===== src/rtl/control_decode_execute.sv =====
// Decode, register file and ALU execute for the 16-bit in-order pipeline.
// Two register stages: decode latch (_p0), then the registered ex_* outputs.
module control_decode_execute #(
  parameter int DATA_W  = 16,
  parameter int RADDR_W = 4
) (
  input  logic                 clk,
  input  logic                 rst,
  input  logic [DATA_W-1:0]    ir,
  input  logic [DATA_W-1:0]    pc,
  input  logic                 wb_regwrite,
  input  logic [RADDR_W-1:0]   wb_rd,
  input  logic [DATA_W-1:0]    wb_data,
  output logic                 pcwrite,
  output logic [DATA_W-1:0]    ex_pc,
  output logic [DATA_W-1:0]    ex_aluout,
  output logic [DATA_W-1:0]    ex_bout,
  output logic [RADDR_W-1:0]   ex_rdout,
  output logic                 ex_zero,
  output logic                 ex_pos,
  output logic                 ex_memread,
  output logic                 ex_memwrite,
  output logic                 ex_mem2reg,
  output logic                 ex_regwrite
);
  localparam int NREG = 1 << RADDR_W;

  function automatic logic signed [DATA_W-1:0] immgen(input logic [DATA_W-1:0] i,
                                                      input logic [1:0] sel);
    case (sel)
      2'b00:   return DATA_W'($signed(i[7:4]));
      2'b01:   return DATA_W'($signed(i[11:4]));
      2'b10:   return DATA_W'($signed(i[15:12]));
      default: return {i[11:4], 8'h00};
    endcase
  endfunction

  logic [3:0]         op;
  logic [RADDR_W-1:0] rd, rs1, rs2;
  assign op  = ir[3:0];
  assign rd  = ir[15:12];
  assign rs1 = ir[11:8];
  assign rs2 = ir[7:4];

  assign pcwrite = !rst && (op != 4'd15);

  logic       regwrite_d, memread_d, memwrite_d, mem2reg_d, aluop_d, aluin1_d;
  logic [1:0] aluin2_d, immgenop_d;

  always_comb begin
    regwrite_d = 1'b0;
    memread_d  = 1'b0;
    memwrite_d = 1'b0;
    mem2reg_d  = 1'b0;
    aluop_d    = 1'b0;
    aluin1_d   = 1'b0;
    aluin2_d   = 2'b00;
    immgenop_d = 2'b00;
    case (op)
      4'd0: regwrite_d = 1'b1;
      4'd1: begin aluop_d = 1'b1; regwrite_d = 1'b1; end
      4'd2: begin aluin2_d = 2'b01; regwrite_d = 1'b1; end
      4'd3: begin aluin2_d = 2'b01; memread_d = 1'b1; mem2reg_d = 1'b1; regwrite_d = 1'b1; end
      4'd4: begin immgenop_d = 2'b10; aluin2_d = 2'b01; memwrite_d = 1'b1; end
      4'd5: begin immgenop_d = 2'b01; aluin2_d = 2'b01; regwrite_d = 1'b1; end
      4'd6: begin immgenop_d = 2'b11; aluin2_d = 2'b01; regwrite_d = 1'b1; end
      4'd7: begin immgenop_d = 2'b01; aluin1_d = 1'b1; aluin2_d = 2'b11; regwrite_d = 1'b1; end
      4'd8: aluop_d = 1'b1;
      default: ;
    endcase
  end

  // Register file with write-first bypass; r0 is hardwired to zero.
  logic [DATA_W-1:0] rf [NREG];
  logic [DATA_W-1:0] rf_a, rf_b, a_d;

  always_ff @(posedge clk) begin
    if (rst) begin
      for (int i = 0; i < NREG; i++) rf[i] <= '0;
    end else if (wb_regwrite && wb_rd != '0) begin
      rf[wb_rd] <= wb_data;
    end
  end

  assign rf_a = (rs1 == '0) ? '0 : (wb_regwrite && wb_rd == rs1) ? wb_data : rf[rs1];
  assign rf_b = (rs2 == '0) ? '0 : (wb_regwrite && wb_rd == rs2) ? wb_data : rf[rs2];
  // The wide immediate forms reuse the rs1 field, so A must not leak in.
  assign a_d  = immgenop_d[0] ? '0 : rf_a;

  // ---- decode -> execute boundary ----
  logic signed [DATA_W-1:0] a_p0, b_p0, imm_p0;
  logic [DATA_W-1:0]        pc_p0;
  logic [RADDR_W-1:0]       rd_p0;
  logic                     aluop_p0, aluin1_p0;
  logic [1:0]               aluin2_p0;
  logic                     regwrite_p0, memread_p0, memwrite_p0, mem2reg_p0;

  always_ff @(posedge clk) begin
    if (rst) begin
      a_p0 <= '0; b_p0 <= '0; imm_p0 <= '0; pc_p0 <= '0; rd_p0 <= '0;
      aluop_p0 <= 1'b0; aluin1_p0 <= 1'b0; aluin2_p0 <= 2'b00;
      regwrite_p0 <= 1'b0; memread_p0 <= 1'b0; memwrite_p0 <= 1'b0; mem2reg_p0 <= 1'b0;
    end else begin
      a_p0 <= a_d; b_p0 <= rf_b; imm_p0 <= immgen(ir, immgenop_d); pc_p0 <= pc; rd_p0 <= rd;
      aluop_p0 <= aluop_d; aluin1_p0 <= aluin1_d; aluin2_p0 <= aluin2_d;
      regwrite_p0 <= regwrite_d; memread_p0 <= memread_d;
      memwrite_p0 <= memwrite_d; mem2reg_p0 <= mem2reg_d;
    end
  end

  logic signed [DATA_W-1:0] in1_x, in2_x, alu_x;

  always_comb begin
    in1_x = aluin1_p0 ? $signed(pc_p0) : a_p0;
    case (aluin2_p0)
      2'b00:   in2_x = b_p0;
      2'b01:   in2_x = imm_p0;
      2'b10:   in2_x = DATA_W'(2);
      default: in2_x = imm_p0 <<< 1;
    endcase
    alu_x = aluop_p0 ? (in1_x - in2_x) : (in1_x + in2_x);
  end

  // ---- execute -> memory boundary ----
  always_ff @(posedge clk) begin
    if (rst) begin
      ex_pc <= '0; ex_aluout <= '0; ex_bout <= '0; ex_rdout <= '0;
      ex_zero <= 1'b1; ex_pos <= 1'b0;
      ex_memread <= 1'b0; ex_memwrite <= 1'b0; ex_mem2reg <= 1'b0; ex_regwrite <= 1'b0;
    end else begin
      ex_pc <= pc_p0; ex_aluout <= alu_x; ex_bout <= b_p0; ex_rdout <= rd_p0;
      ex_zero <= (alu_x == '0); ex_pos <= (alu_x > 0);
      ex_memread <= memread_p0; ex_memwrite <= memwrite_p0;
      ex_mem2reg <= mem2reg_p0; ex_regwrite <= regwrite_p0;
    end
  end
endmodule


===== config.mk =====
export PLATFORM = asap7
export DESIGN_NAME = control_decode_execute
export DESIGN_NICKNAME = d
export VERILOG_FILES = /design/src/rtl/control_decode_execute.sv
export SDC_FILE = /design/constraint.sdc
export NUM_CORES = 1
export LEC_CHECK = 0
export BUFFER_PORTS_ARGS = -buffer_cell BUFx4_ASAP7_75t_R
export CAP_MARGIN = 10
export CORE_MARGIN = 1.5
export CORE_UTILIZATION = 30
export CORNER = TC
export CTS_BUF_LIST = BUFx4_ASAP7_75t_R BUFx8_ASAP7_75t_R
export CTS_CLUSTER_SIZE = 20
export DETAILED_ROUTE_END_ITERATION = 8
export PLACE_DENSITY = 0.55
export SETUP_SLACK_MARGIN = 2.0
export SYNTH_ARGS = -nofsm -noshare
export SYNTH_HDL_FRONTEND = slang
export SYNTH_SLANG_ARGS = --single-unit

===== constraint.sdc =====
# times in ps, capacitances in fF
create_clock -name clk -period 705 [get_ports clk]
set_clock_uncertainty 15 [all_clocks]
set_input_delay 35.25 -clock clk [delete_from_list [all_inputs] [get_ports clk]]
set_output_delay 35.25 -clock clk [all_outputs]
set_load 2 [all_outputs]

# After elaboration in Yosys (flattened, before gate mapping)
# Memory sizes are Yosys's and may differ from the RTL's. A register that Yosys moved wholly into a read port is not among the register bits.
# Index checks and enable logic that the tools add are counted.
# classes
add_sub_neg,2
magnitude_cmp,1
eq_ne,13
n_mux,19
n_reduce_logical,17
# ops
operator,n
one-hot mux 16 bit (3 select lines),2
2-to-1 mux 16 bit,3
adder 16 bit,1
"equality test 4 x 3 -> 1 bit, second input constant",4
"> comparator 16 x 1 -> 1 bit, second input constant",1
zero test 16 bit,1
OR reduction 16 bit,1
subtractor 16 bit,1
zero test 4 bit,3
2-to-1 mux 1 bit,11
"equality test 4 x 2 -> 1 bit, second input constant",2
OR reduction 7 bit,1
one-hot mux 2 bit (3 select lines),1
OR reduction 2 bit,3
OR reduction 5 bit,1
"equality test 2 x 1 -> 1 bit, second input constant",2
"equality test 2 bit, second input constant",2
"equality test 4 x 1 -> 1 bit, second input constant",1
"equality test 4 bit, second input constant",1
zero test 2 bit,2
2-to-1 mux 4 bit,1
"!= test 4 bit, second input constant",1
one-hot mux 2 bit (2 select lines),1
nonzero test 4 bit,1
3 further kinds,4
# totals
regBits,100
ramBits,256
input_bits,55
output_inout_bits,59
elab_cells,71
memories,1
# memory_table
memory,words,word_bits,read_ports,rd_ports_with_merged_regs,wr,line,text
rf,16,16,2,2,16,74,logic [DATA_W-1:0] rf [NREG];

# Logic depth before layout (Yosys ltp)
# Gate-level depths: netlist (run 1).
# depth
depth_word,7
mapped_depth,15
ltp_nobuf,13

# Worst setup path after synthesis (run 1)
# Ideal clock, no wire load.
# synth_path
path_kind,register to register
from,register aluin2_p0[1]
to,register ex_zero
setup_time_ps,20.2
arrival_time_ps,533.3
t_required_ps,669.8
slack_ps,136.5
path_stages_with_launch,14
n_path_buf,2
period_less_slack_ps,568.5
path_cell_list,DFFHQNx1 -> BUFx2 -> OA211x2 -> AO21x1 -> OR4x1 -> BUFx6f -> OA211x2 -> OR5x1 -> OR3x1 -> OR5x1 -> OA211x2 -> XOR2x2 -> AND3x1 -> AO31x2
# synth_via
elab_chain_cells,5
word_cells_on_any_way,8
cone_classes,2 x add/sub; 2 x eq/ne; 2 x mux; 2 x reduce/logical
# synth_lines
item,line,text
"start, declared",95,logic [1:0] aluin2_p0;
"start signal, assigned",105,aluop_p0 <= aluop_d; aluin1_p0 <= aluin1_d; aluin2_p0 <= aluin2_d;
"equality test 2 bit, or another cell as far along",115,case (aluin2_p0)
one-hot mux 16 bit (3 select lines) *,115,
adder 16 bit or subtractor 16 bit (tied branches),121,alu_x = aluop_p0 ? (in1_x - in2_x) : (in1_x + in2_x);
2-to-1 mux 16 bit *,121,
zero test 16 bit *,132,ex_zero <= (alu_x == '0); ex_pos <= (alu_x > 0);
"end signal, assigned",132,
"end, declared",19,"output logic ex_zero,"
# Every way passes the cells marked *; elsewhere a longest branch is shown, timed or not.
# A chain may end at the register's enable or synchronous reset.

# Worst setup path in the final report (run 1)
# layout_path
from,register aluin2_p0[0]
to,register ex_zero
# The elaborated chain is that of the path after synthesis.

==> results by group, run 1 <==
Min path
  • Hold Startpoint: ir[15]
  • Hold crit path type: primary input to flip-flop
  • Hold EP: rd_p0[3]
  • Worst hold path depth: 4

Final layout
  • Fill count: 4914
  • Area Overhead vs Synth: 8.85%
  • Final nets: 2782
  • Ant diodes: 0
  • Fraction of layout cells with a size suffix above 1: 39.2%

STA
  • Final period util: 89.1%
  • Max Fclk: 1590 MHz
  • Setup-failing EPs final: 0
  • Worst slew pin tran: 289 ps
  • Final critical-path required period: 628 ps
  • Final Hold Viols: 0
  • Setup TNS Final: 0 ps
  • Count of final max-slew check failures: 0
  • Max_slew headroom: 9.81%
  • Unrepaired setup endpoints after global routing: false

Die
  • Site row count: 120
  • Initial Utilization: 30.2%
  • I/O pins: 114
  • Die Y: 35.6 um
  • Die Wd: 35.6 um
  • Die area: 0.00127 mm^2
  • CORE AREA: 0.00106 mm^2

Detailed routing
  • Pre-Repair DR Iteration Count: 4
  • Routed Antenna Nets: 0
  • Final wirelength: 9970 um
  • DRC: 0
  • Via-to-Cell Ratio: 8.45
  • WL/cell: 3.25 um
  • Vias: 25900
  • DR iter-0 viols: 844

Synthesis
  • Avg Cell Area, Syn: 0.121 um^2
  • Number of library cell types mapped by synthesis: 41
  • Ys flop type: DFFHQNx1
  • Yosys warns: 1
  • Area leader, netlist: DFFHQNx1
  • Mapped Area: 319 um^2
  • Top cells by area, synth: DFFHQNx1 34%, OA211x2 9.0%, OA21x2 7.5%
  • Top cells by count, synth: 372 x DFFHQNx1, 302 x INVx1, 245 x OA211x2, 243 x BUFx2, 233 x OA21x2
  • Gate count of the mapped netlist: 2640
  • Most frequent cell after synthesis: DFFHQNx1
  • Syn nets: 2696
  • Ys async rst share: 0%
  • Number of storage elements in the synthesis netlist: 372
  • Post-synth top area share: 34.0%
  • Seq/Total Area, Yosys: 34.0%

Global routing
  • Total gr overflow: 0
  • Pin count of the biggest net entering global routing: 122
  • First-pass GRT wire length: 14200 um
  • GRT Resource Usage Total: 9.10%
  • Vias in the first global route: 22900

Worst setup path
  • Slowest cell on the critical path: BUFx3
  • Start of the worst register-to-register path: aluin2_p0[0]
  • Setup crit start: aluin2_p0[0]
  • CP required: 767 ps
  • Critical path peak fanout: 36
  • Endpoint class of the critical path: flip-flop
  • Worst path buffer plus inverter count: 2
  • Peak per-stage delay on the critical path: 57 ps
  • Reg2Reg Capture Point: ex_zero
  • R2r setup slk: 77 ps
  • Worst path cell trace: BUFx3, AND2x2, AOI211x1, AO221x2, OR4x1, BUFx3, AND3x1, OR5x1, OR3x1, OR5x1, OA211x2, XOR2x2, AND3x1, AO31x2
  • Worst path arrival time: 690 ps
  • Setup CP Type: flip-flop to flip-flop
  • Critical Path Start Type: flip-flop
  • CP delay by family, top: simple AND/OR/NAND/NOR gates
  • Cells on worst reg2reg path: 14

CTS
  • Clock sink total: 372
  • Worst-Skew Late Latency: 93 ps
  • Root buf cell: BUFx8
  • Clock-pin slew of the registers on the worst-case setup and hold paths: 14 ps
  • H-tree depth: 2
  • CTS Buffer Depth: 3
  • TritonCTS clock tree: done
  • CTS buffer count: 49
  • Post CTS Setup Buffer Count: 0

Place
  • Gp weighted congestion: 0.565
  • Port Buffers: 113
  • DP Wirelength: 6040 um

Pwr
  • Peak supply drop: 2970 uV
  • P_leak: 316 nW
  • Pwr Total: 1.63 mW
  • PD cells: 4700 mW/mm^2

Flow run
  • Max cap viols: 0

Status
  • Status: finished, final reports clean
-- flip-flops by register name, summed over array words and instances, names as in the netlist --
signal,cells
ex_zero,1
ex_rdout,4
regwrite_p0,1
ex_pc,16
ex_pos,1
aluin1_p0,1
aluop_p0,1
ex_bout,16
ex_regwrite,1
imm_p0,16
ex_aluout,16
aluin2_p0,2
ex_memwrite,1
b_p0,16
memwrite_p0,1
rf,240
rd_p0,4
pc_p0,16
a_p0,16
ex_mem2reg,1
mem2reg_p0,1
-- cells in the final DEF (no fill, tap or decap), types with 7 or more instances in the layout --
master	netlist	layout
OR3x1	142	142
BUFx2	243	137
NOR2x1	82	82
OAI21x1	103	103
BUFx3	1	26
BUFx8	0	60
INVx1	302	299
BUFx6f	3	7
OA22x2	10	10
AO32x1	126	126
OAI22x1	8	8
OA21x2	233	233
OR4x1	13	13
BUFx4	0	128
AND4x1	16	16
AO22x1	9	9
AND3x1	38	38
DFFHQNx1	372	372
AO21x1	179	179
AO221x1	12	12
AOI211x1	7	7
AO211x2	7	7
AND2x2	122	122
XNOR2x2	33	33
XOR2x2	7	7
NAND2x1	223	223
OR2x2	26	26
OA211x2	245	245
OA33x2	8	8
AOI21x1	29	29
-- how the worst max path moves through the flow --
stage	end	slack, ps	cells after the start
after global routing	ex_zero	62	14
after floorplan	ex_zero	136	13
after CTS	ex_zero	82	14
after detailed placement	ex_zero	79	14
after global placement	ex_zero	82	14
final	ex_zero	77	14
-- cells by family after synthesis --
| group | share of synthesized area [%] |
|---|---|
| and+or+nand+nor | 19.0 |
| DFF | 34.0 |
| adders and majority gates | 0.311 |
| AOI/OAI and AO/OA | 34.8 |
| buffers and inverters | 9.88 |
| xor gates and xnor gates | 2.07 |
-- area by class of cell --
cell class	instances	area [um^2]	area share, %
tap	301	8.78	2.53
sequential	372	108	31.2
timing repair buffer	282	24.7	7.12
inverter	303	13.3	3.84
clock buffer	77	12.2	3.52
multi-input combinational	1718	179	51.5
clock inverter	9	0.656	0.189
-- repair_timing --
item                      in CTS  in global routing
hold endpoints to repair     301                  0
hold buffers                 137                  0
gates resized for setup        0                  0
-- worst min-delay path, cell delays in order --
cell,delay (ps)
BUFx2,15
BUFx4,27
BUFx2,25
AND2x2,22
-- per-stage QoR --
| step | hold WS, ps | utilization [%] | worst slack (ps) | area, um^2 | instances |
|---|---|---|---|---|---|
| floorplan | 15.9 | - | 136 | 319 | 2640 |
| global placement | 34.1 | 30.7 | 82.3 | 324 | 2839 |
| detailed placement | 34.7 | 30.7 | 78.7 | 324 | 2839 |
| CTS | 0.0389 | 32.9 | 82.4 | 347 | 3062 |
| global route | 1.90 | 32.9 | 62.3 | 347 | 3062 |
| finish | 6.62 | 32.9 | 76.6 | 347 | 3062 |
-- report_power, final --
group          internal [mW]  switching [mW]
Sequential             0.664          0.0161
Combinational          0.179           0.197
Clock                  0.333           0.242
-- layer usage --
layer  up-vias  global-route usage (%)  wire length (um)
M1        9452                       -                 -
M2       14300                    20.7              3630
M3        1918                    18.8              4860
M4         219                    2.88              1200
M5           2                    1.78               279
M6           0                       0                 1
M7           -                       0                 0
Note: power is estimated with default switching activity, not from simulation.
==> run 2: changes to the inputs <==
- CORE_UTILIZATION: 30 -> 50
- CTS_CLUSTER_SIZE: 20 -> 28
- PLACE_DENSITY: 0.55 -> 0.77
- clock period: 705 -> 616 ps (I/O delays scaled with it)
==> run 2 against run 1 <==
  * Sequential power increased by 15%
  * Sequential share of layout area is 0.21 points higher
  * First-iteration DRC count fell by 13%
  * Count of clock-buffer cells in the layout shrank 7
  * Routed wire length shrank 12%
  * Cell area shrank 0.66%
  * Via count decreased by 0.59%
  * Combinational power grew 14%
  * Flip-flop and latch count unchanged
  * The flow now finishes with violations (max-slew violations)
  * Largest cell class unchanged
  * Die area fell by 37%
==> results by group, run 2 (same netlist as run 1, synthesis figures left out) <==
Status
  • Status: finished, violations left
  • Failing checks: max-slew violations

STA
  • Final critical-path required period: 608 ps (-20.9 ps)
  • Max Fclk: 1650 MHz (+3.4%)
  • Final Worst Setup Slack: 8.47 ps (-68.1 ps)
  • Final Hold Viols: 0 (unchanged)
  • Setup TNS Final: 0 ps (unchanged)
  • Final period util: 98.6% (+9.5 points)
  • Unrepaired setup endpoints after global routing: false
  • Setup-failing EPs final: 0 (unchanged)
  • Worst hold slack: 4.93 ps (-1.69 ps)
  • Max_slew headroom: -19.0% (-29 points)
  • Count of final max-slew check failures: 47 (+47)
  • Worst slew pin tran: 381 ps (+92.2 ps)

Pwr
  • PD cells: 5270 mW/mm^2 (+12%)
  • Peak supply drop: 2670 uV (-10%)
  • P_leak: 316 nW (+0.18%)
  • Pwr Total: 1.82 mW (+11%)

Worst setup path
  • CP required: 675 ps (-92 ps)
  • Worst path arrival time: 666 ps (-24 ps)
  • Critical Path Start Type: flip-flop
  • Endpoint class of the critical path: flip-flop
  • Critical path peak fanout: 18 (-50%)
  • Setup CP Type: flip-flop to flip-flop

Final layout
  • Post-route cell area: 345 um^2 (-0.66%)
  • Most frequent cells in the layout: 372 x DFFHQNx1, 300 x INVx1, 245 x OA211x2
  • Final nets: 2784 (+0.072%)
  • Ant diodes: 0 (unchanged)
  • Max FFs per register: 240 (unchanged)
  • Finished Layout Cells: 2993 (-2.3%)
  • Area Overhead vs Synth: 8.13%
  • Fraction of layout cells with a size suffix above 1: 39.1% (-0.058 points)
  • Layout Utilization: 54.5% (+22 points)
  • Fill count: 3140 (-36%)
  • Most flop-heavy register: rf
  • Most common cell after layout, fill and taps aside: DFFHQNx1

Detailed routing
  • Via-to-Cell Ratio: 8.60 (+1.7%)
  • Pre-Repair DR Iteration Count: 4 (unchanged)
  • Final wirelength: 8790 um (-12%)
  • Vias: 25700 (-0.59%)
  • DR iter-0 viols: 736 (-13%)
  • Routed Antenna Nets: 0 (unchanged)
  • WL/cell: 2.94 um (-9.8%)
  • DRC: 0 (unchanged)

CTS
  • Clock-pin slew of the registers on the worst-case setup and hold paths: 15 ps (about the same)
  • Clock sink total: 372 (unchanged)
  • Worst-Skew Late Latency: 89 ps (-4 ps)
  • CTS buffer count: 46 (-6.1%)
  • H-tree depth: 2 (unchanged)
  • Post CTS Setup Buffer Count: 0 (unchanged)
  • TritonCTS clock tree: done
  • Root buf cell: BUFx8
  • CTS Buffer Depth: 3 (unchanged)

Global routing
  • Total gr overflow: 0 (unchanged)
  • GRT Resource Usage Total: 12.7% (+3.6 points)
  • M4 usage in global routing: 3.65% (+0.76 points)
  • First-pass GRT wire length: 12900 um (-9.5%)
  • Vias in the first global route: 22600 (-1.4%)
  • Pin count of the biggest net entering global routing: 132 (+8.2%)
  • Busiest grt layer: M3
  • Routing usage on M2: 27.7% (+7.0 points)
  • GR Util M3: 27.8% (+9.0 points)

Place
  • Post-Place Cells: 2783 (-2.0%)
  • Pre-CTS WS: 11.5 ps (-67.2 ps)
  • Port Buffers: 113 (unchanged)
  • DP Wirelength: 5420 um (-10%)
  • Post-DP Area: 323 um^2 (-0.31%)
  • Gp weighted congestion: 0.598 (+5.8%)

Die
  • Initial Utilization: 50.4% (+20 points)
  • Die Y: 28.3 um (-21%)
  • CORE AREA: 633 um^2 (-40%)
  • Die area: 798 um^2 (-37%)
  • I/O pins: 114 (unchanged)
  • Site row count: 93 (-23%)
  • Die Wd: 28.3 um (-21%)

Flow run
  • Max cap viols: 0 (unchanged)

Min path
  • Hold crit path type: primary input to flip-flop
run 2: cell count changes in the layout (fill, tap and decap cells not counted), sizes merged:
cell,change
BUF,-2
INV,+1
run 2: worst max-delay path, stage by stage, from the launching register on:
cell and delay [ps]:
DFFHQNx1 61, BUFx4f 34, AND4x1 44, INVx2 13, AO221x2 45, OR4x1 45
BUFx3 37, AND3x1 24, OR5x1 52, OR3x1 44, OR5x1 46, OA211x2 37
XOR2x2 41, AND3x1 29, AO31x2 22
run 2: worst paths after layout:
check,slack [ps],end,cells past startpoint,startpoint
worst max-delay path,8,ex_zero,14,aluin2_p0[0]
worst min-delay path,5,aluin2_p0[1],4,ir[0]
worst max register to register,8,ex_zero,14,aluin2_p0[0]
worst min register to register,32,ex_regwrite,1,regwrite_p0
run 2: routing by layer:
metal	wire, um	share of wire (%)	up-vias
M5	229	2.6	0
M2	2750	31	13600
M1	-	-	9452
M4	1360	15	258
M3	4450	51	2388
M6	0	0	0
M7	0	0	-
run 2: area by class of cell:
type                       instances  area, um^2  area share (%)
multi-input combinational       1718         179            51.9
sequential                       372         108            31.5
clock buffer                      70        11.0            3.19
timing repair buffer             287        25.6            7.42
clock inverter                    10       0.729           0.211
tap                              233        6.79            1.97
inverter                         303        13.3            3.86
run 2: what timing repair did:
item                                    4_1_cts  5_1_grt
endpoints found under the setup margin        0        1
endpoints found under the hold margin       303        1
resized for setup                             0        1
hold buffers                                128        1
run 2: where the power goes:
part / internal [mW] / leakage [nW] / total (mW) / switching (mW)
Clock: 0.344 / 15.5 / 0.610 / 0.266
Combinational: 0.206 / 218 / 0.429 / 0.223
Sequential: 0.759 / 82.5 / 0.779 / 0.0190
Total: 1.31 / 316 / 1.82 / 0.508
==> run 3: changes to the inputs <==
- CORE_ASPECT_RATIO: unset -> 1.2
==> run 3 against run 2 <==
  * The run now ends clean
  * Maximum frequency up 0.74%
  * Worst hold slack better by 2.0 ps
  * Combinational power about the same
  * Sequential share of layout area up 0.23 points
  * Cell count down 1.4%
  * Routed wire length about the same
  * Critical path depth unchanged
  * Utilization down 0.41 points
  * Critical endpoint unchanged
  * Highest routed layer is now M6
==> results by group, run 3 (same netlist as run 1, synthesis figures left out) <==
Place
  • Gp weighted congestion: 0.594 (-0.60%)
  • Port Buffers: 113 (unchanged)
  • Post-DP Area: 322 um^2 (-0.28%)
  • DP Wirelength: 5540 um (+2.2%)

Min path
  • Worst hold path depth: 5 (+1)
  • Hold EP: regwrite_p0
  • Hold crit path type: primary input to flip-flop
  • Hold Startpoint: ir[3]

Final layout
  • Most flop-heavy register: rf
  • Most common cell after layout, fill and taps aside: DFFHQNx1
  • Fraction of layout cells with a size suffix above 1: 38.8% (-0.31 points)
  • Most frequent cells in the layout: 372 x DFFHQNx1, 300 x INVx1, 245 x OA211x2
  • Max FFs per register: 240 (unchanged)
  • Post-route cell area: 342 um^2 (-0.71%)
  • Ant diodes: 0 (unchanged)
  • Area Overhead vs Synth: 7.36%
  • Final nets: 2776 (-0.29%)

STA
  • Setup TNS Final: 0 ps (unchanged)
  • Final critical-path required period: 603 ps (-4.47 ps)
  • Max_slew headroom: 3.57% (+23 points)
  • Worst slew pin tran: 309 ps (-72.2 ps)
  • Final Hold Viols: 0 (unchanged)
  • Count of final max-slew check failures: 0 (-100%)
  • Unrepaired setup endpoints after global routing: false
  • Max Fclk: 1660 MHz (+0.74%)
  • Setup-failing EPs final: 0 (unchanged)
  • Worst hold slack: 6.96 ps (+2.03 ps)
  • Final period util: 97.9% (-0.73 points)

Die
  • I/O pins: 114 (unchanged)
  • Initial Utilization: 50.3% (about the same)
  • Site row count: 102 (+9.7%)
  • CORE AREA: 634 um^2 (about the same)
  • Die area: 799 um^2 (about the same)
  • Die Wd: 26.1 um (-7.8%)
  • Die Y: 30.7 um (+8.5%)

Worst setup path
  • R2r setup slk: 13 ps (+4 ps)
  • Worst path arrival time: 660 ps (-6 ps)
  • Start of the worst register-to-register path: aluin2_p0[0]
  • Cells on worst reg2reg path: 14 (unchanged)
  • Reg2Reg Capture Point: ex_zero
  • Critical Path Start Type: flip-flop
  • Setup CP Type: flip-flop to flip-flop
  • Endpoint class of the critical path: flip-flop
  • CP required: 673 ps (about the same)
  • Critical path peak fanout: 18 (unchanged)

Detailed routing
  • Wire length on M2: 2670 um (-2.9%)
  • Via-to-Cell Ratio: 8.69 (+1.0%)
  • Pre-Repair DR Iteration Count: 4 (unchanged)
  • Final wirelength: 8790 um (about the same)
  • M3 wire len: 4530 um (+1.7%)
  • Vias: 25600 (-0.41%)
  • DR iter-0 viols: 667 (-9.4%)
  • DRC: 0 (unchanged)
  • WL/cell: 2.98 um (+1.5%)
  • DR WL M4: 1250 um (-7.5%)
  • Routed Antenna Nets: 0 (unchanged)

Global routing
  • Pin count of the biggest net entering global routing: 109 (-17%)
  • First-pass GRT wire length: 12800 um (-0.23%)
  • Total gr overflow: 0 (unchanged)
  • Vias in the first global route: 22700 (+0.27%)
  • GRT Resource Usage Total: 12.8% (+0.085 points)

CTS
  • CTS Buffer Depth: 3 (unchanged)
  • Clock-pin slew of the registers on the worst-case setup and hold paths: 15 ps (about the same)
  • H-tree depth: 2 (unchanged)
  • TritonCTS clock tree: done
  • Worst-Skew Late Latency: 88 ps (about the same)
  • Clock sink total: 372 (unchanged)
  • Root buf cell: BUFx8
  • CTS buffer count: 45 (-2.2%)

Pwr
  • PD cells: 5220 mW/mm^2 (-0.85%)
  • Peak supply drop: 2000 uV (-25%)
  • P_leak: 314 nW (-0.65%)

Status
  • Status: finished, final reports clean

Flow run
  • Max cap viols: 0 (unchanged)
-- run 3: power by group --
part	total, mW	switching, mW	leakage [nW]	internal, mW
clock	0.583	0.257	14.5	0.326
sequential	0.778	0.0185	82.5	0.760
combinational	0.428	0.222	217	0.206
-- run 3: critical path, stage by stage (launching register included) --
cell	delay (ps)
DFFHQNx1	62
BUFx10	34
AND4x1	43
INVx2	14
AO221x2	45
OR4x1	45
BUFx4f	33
AND3x1	21
OR5x1	51
OR3x1	43
OR5x1	46
OA211x2	37
XOR2x2	40
AND3x1	30
AO31x2	22
-- run 3: repair_timing --
action,CTS,global route
hold buffers,121,0
resized for setup,0,2
hold endpoints to repair,301,0
setup buffers,0,1
setup endpoints to repair,0,1
-- run 3: stage by stage --
step | setup WS [ps] | std cells | power (mW) | util (%)
after floorplan | 47.5 | 2640 | 1.13 | -
after global placement | 18.4 | 2754 | 1.20 | 50.9
after detailed placement | 11.1 | 2754 | 1.21 | 50.9
after CTS | 11.3 | 2948 | 1.78 | 54.0
after global routing | 2.78 | 2950 | 1.83 | 54.0
final | 12.9 | 2950 | 1.79 | 54.0
-- run 3: area by class of cell --
type                    count  area [um^2]
fillers                  3087          291
multi-input cells        1718          179
flip-flops and latches    372          108
repair buffers            280         24.8
inverters                 303         13.3
clock buffers              65         10.4
well taps                 204         5.95
clock inverters             8        0.539
-- run 3: worst max-delay path by stage --
stage	depth (start not counted)	endpoint	slack [ps]	startpoint
2_1_floorplan	13	ex_zero	47	aluin2_p0[1]
3_3_place_gp	14	ex_zero	18	aluin2_p0[0]
3_5_place_dp	14	ex_zero	11	aluin2_p0[0]
4_1_cts	14	ex_zero	11	aluin2_p0[0]
5_1_grt	14	ex_zero	3	aluin2_p0[0]
6_report	14	ex_zero	13	aluin2_p0[0]
-- run 3: layer usage --
layer	part of all wire [%]	vias to the layer above	GRT usage [%]
M6	0.023	0	0
M1	-	9430	-
M4	14	288	3.49
M7	0	-	0
M2	30	13700	26.6
M3	52	2182	28.4
M5	3.9	2	3.34
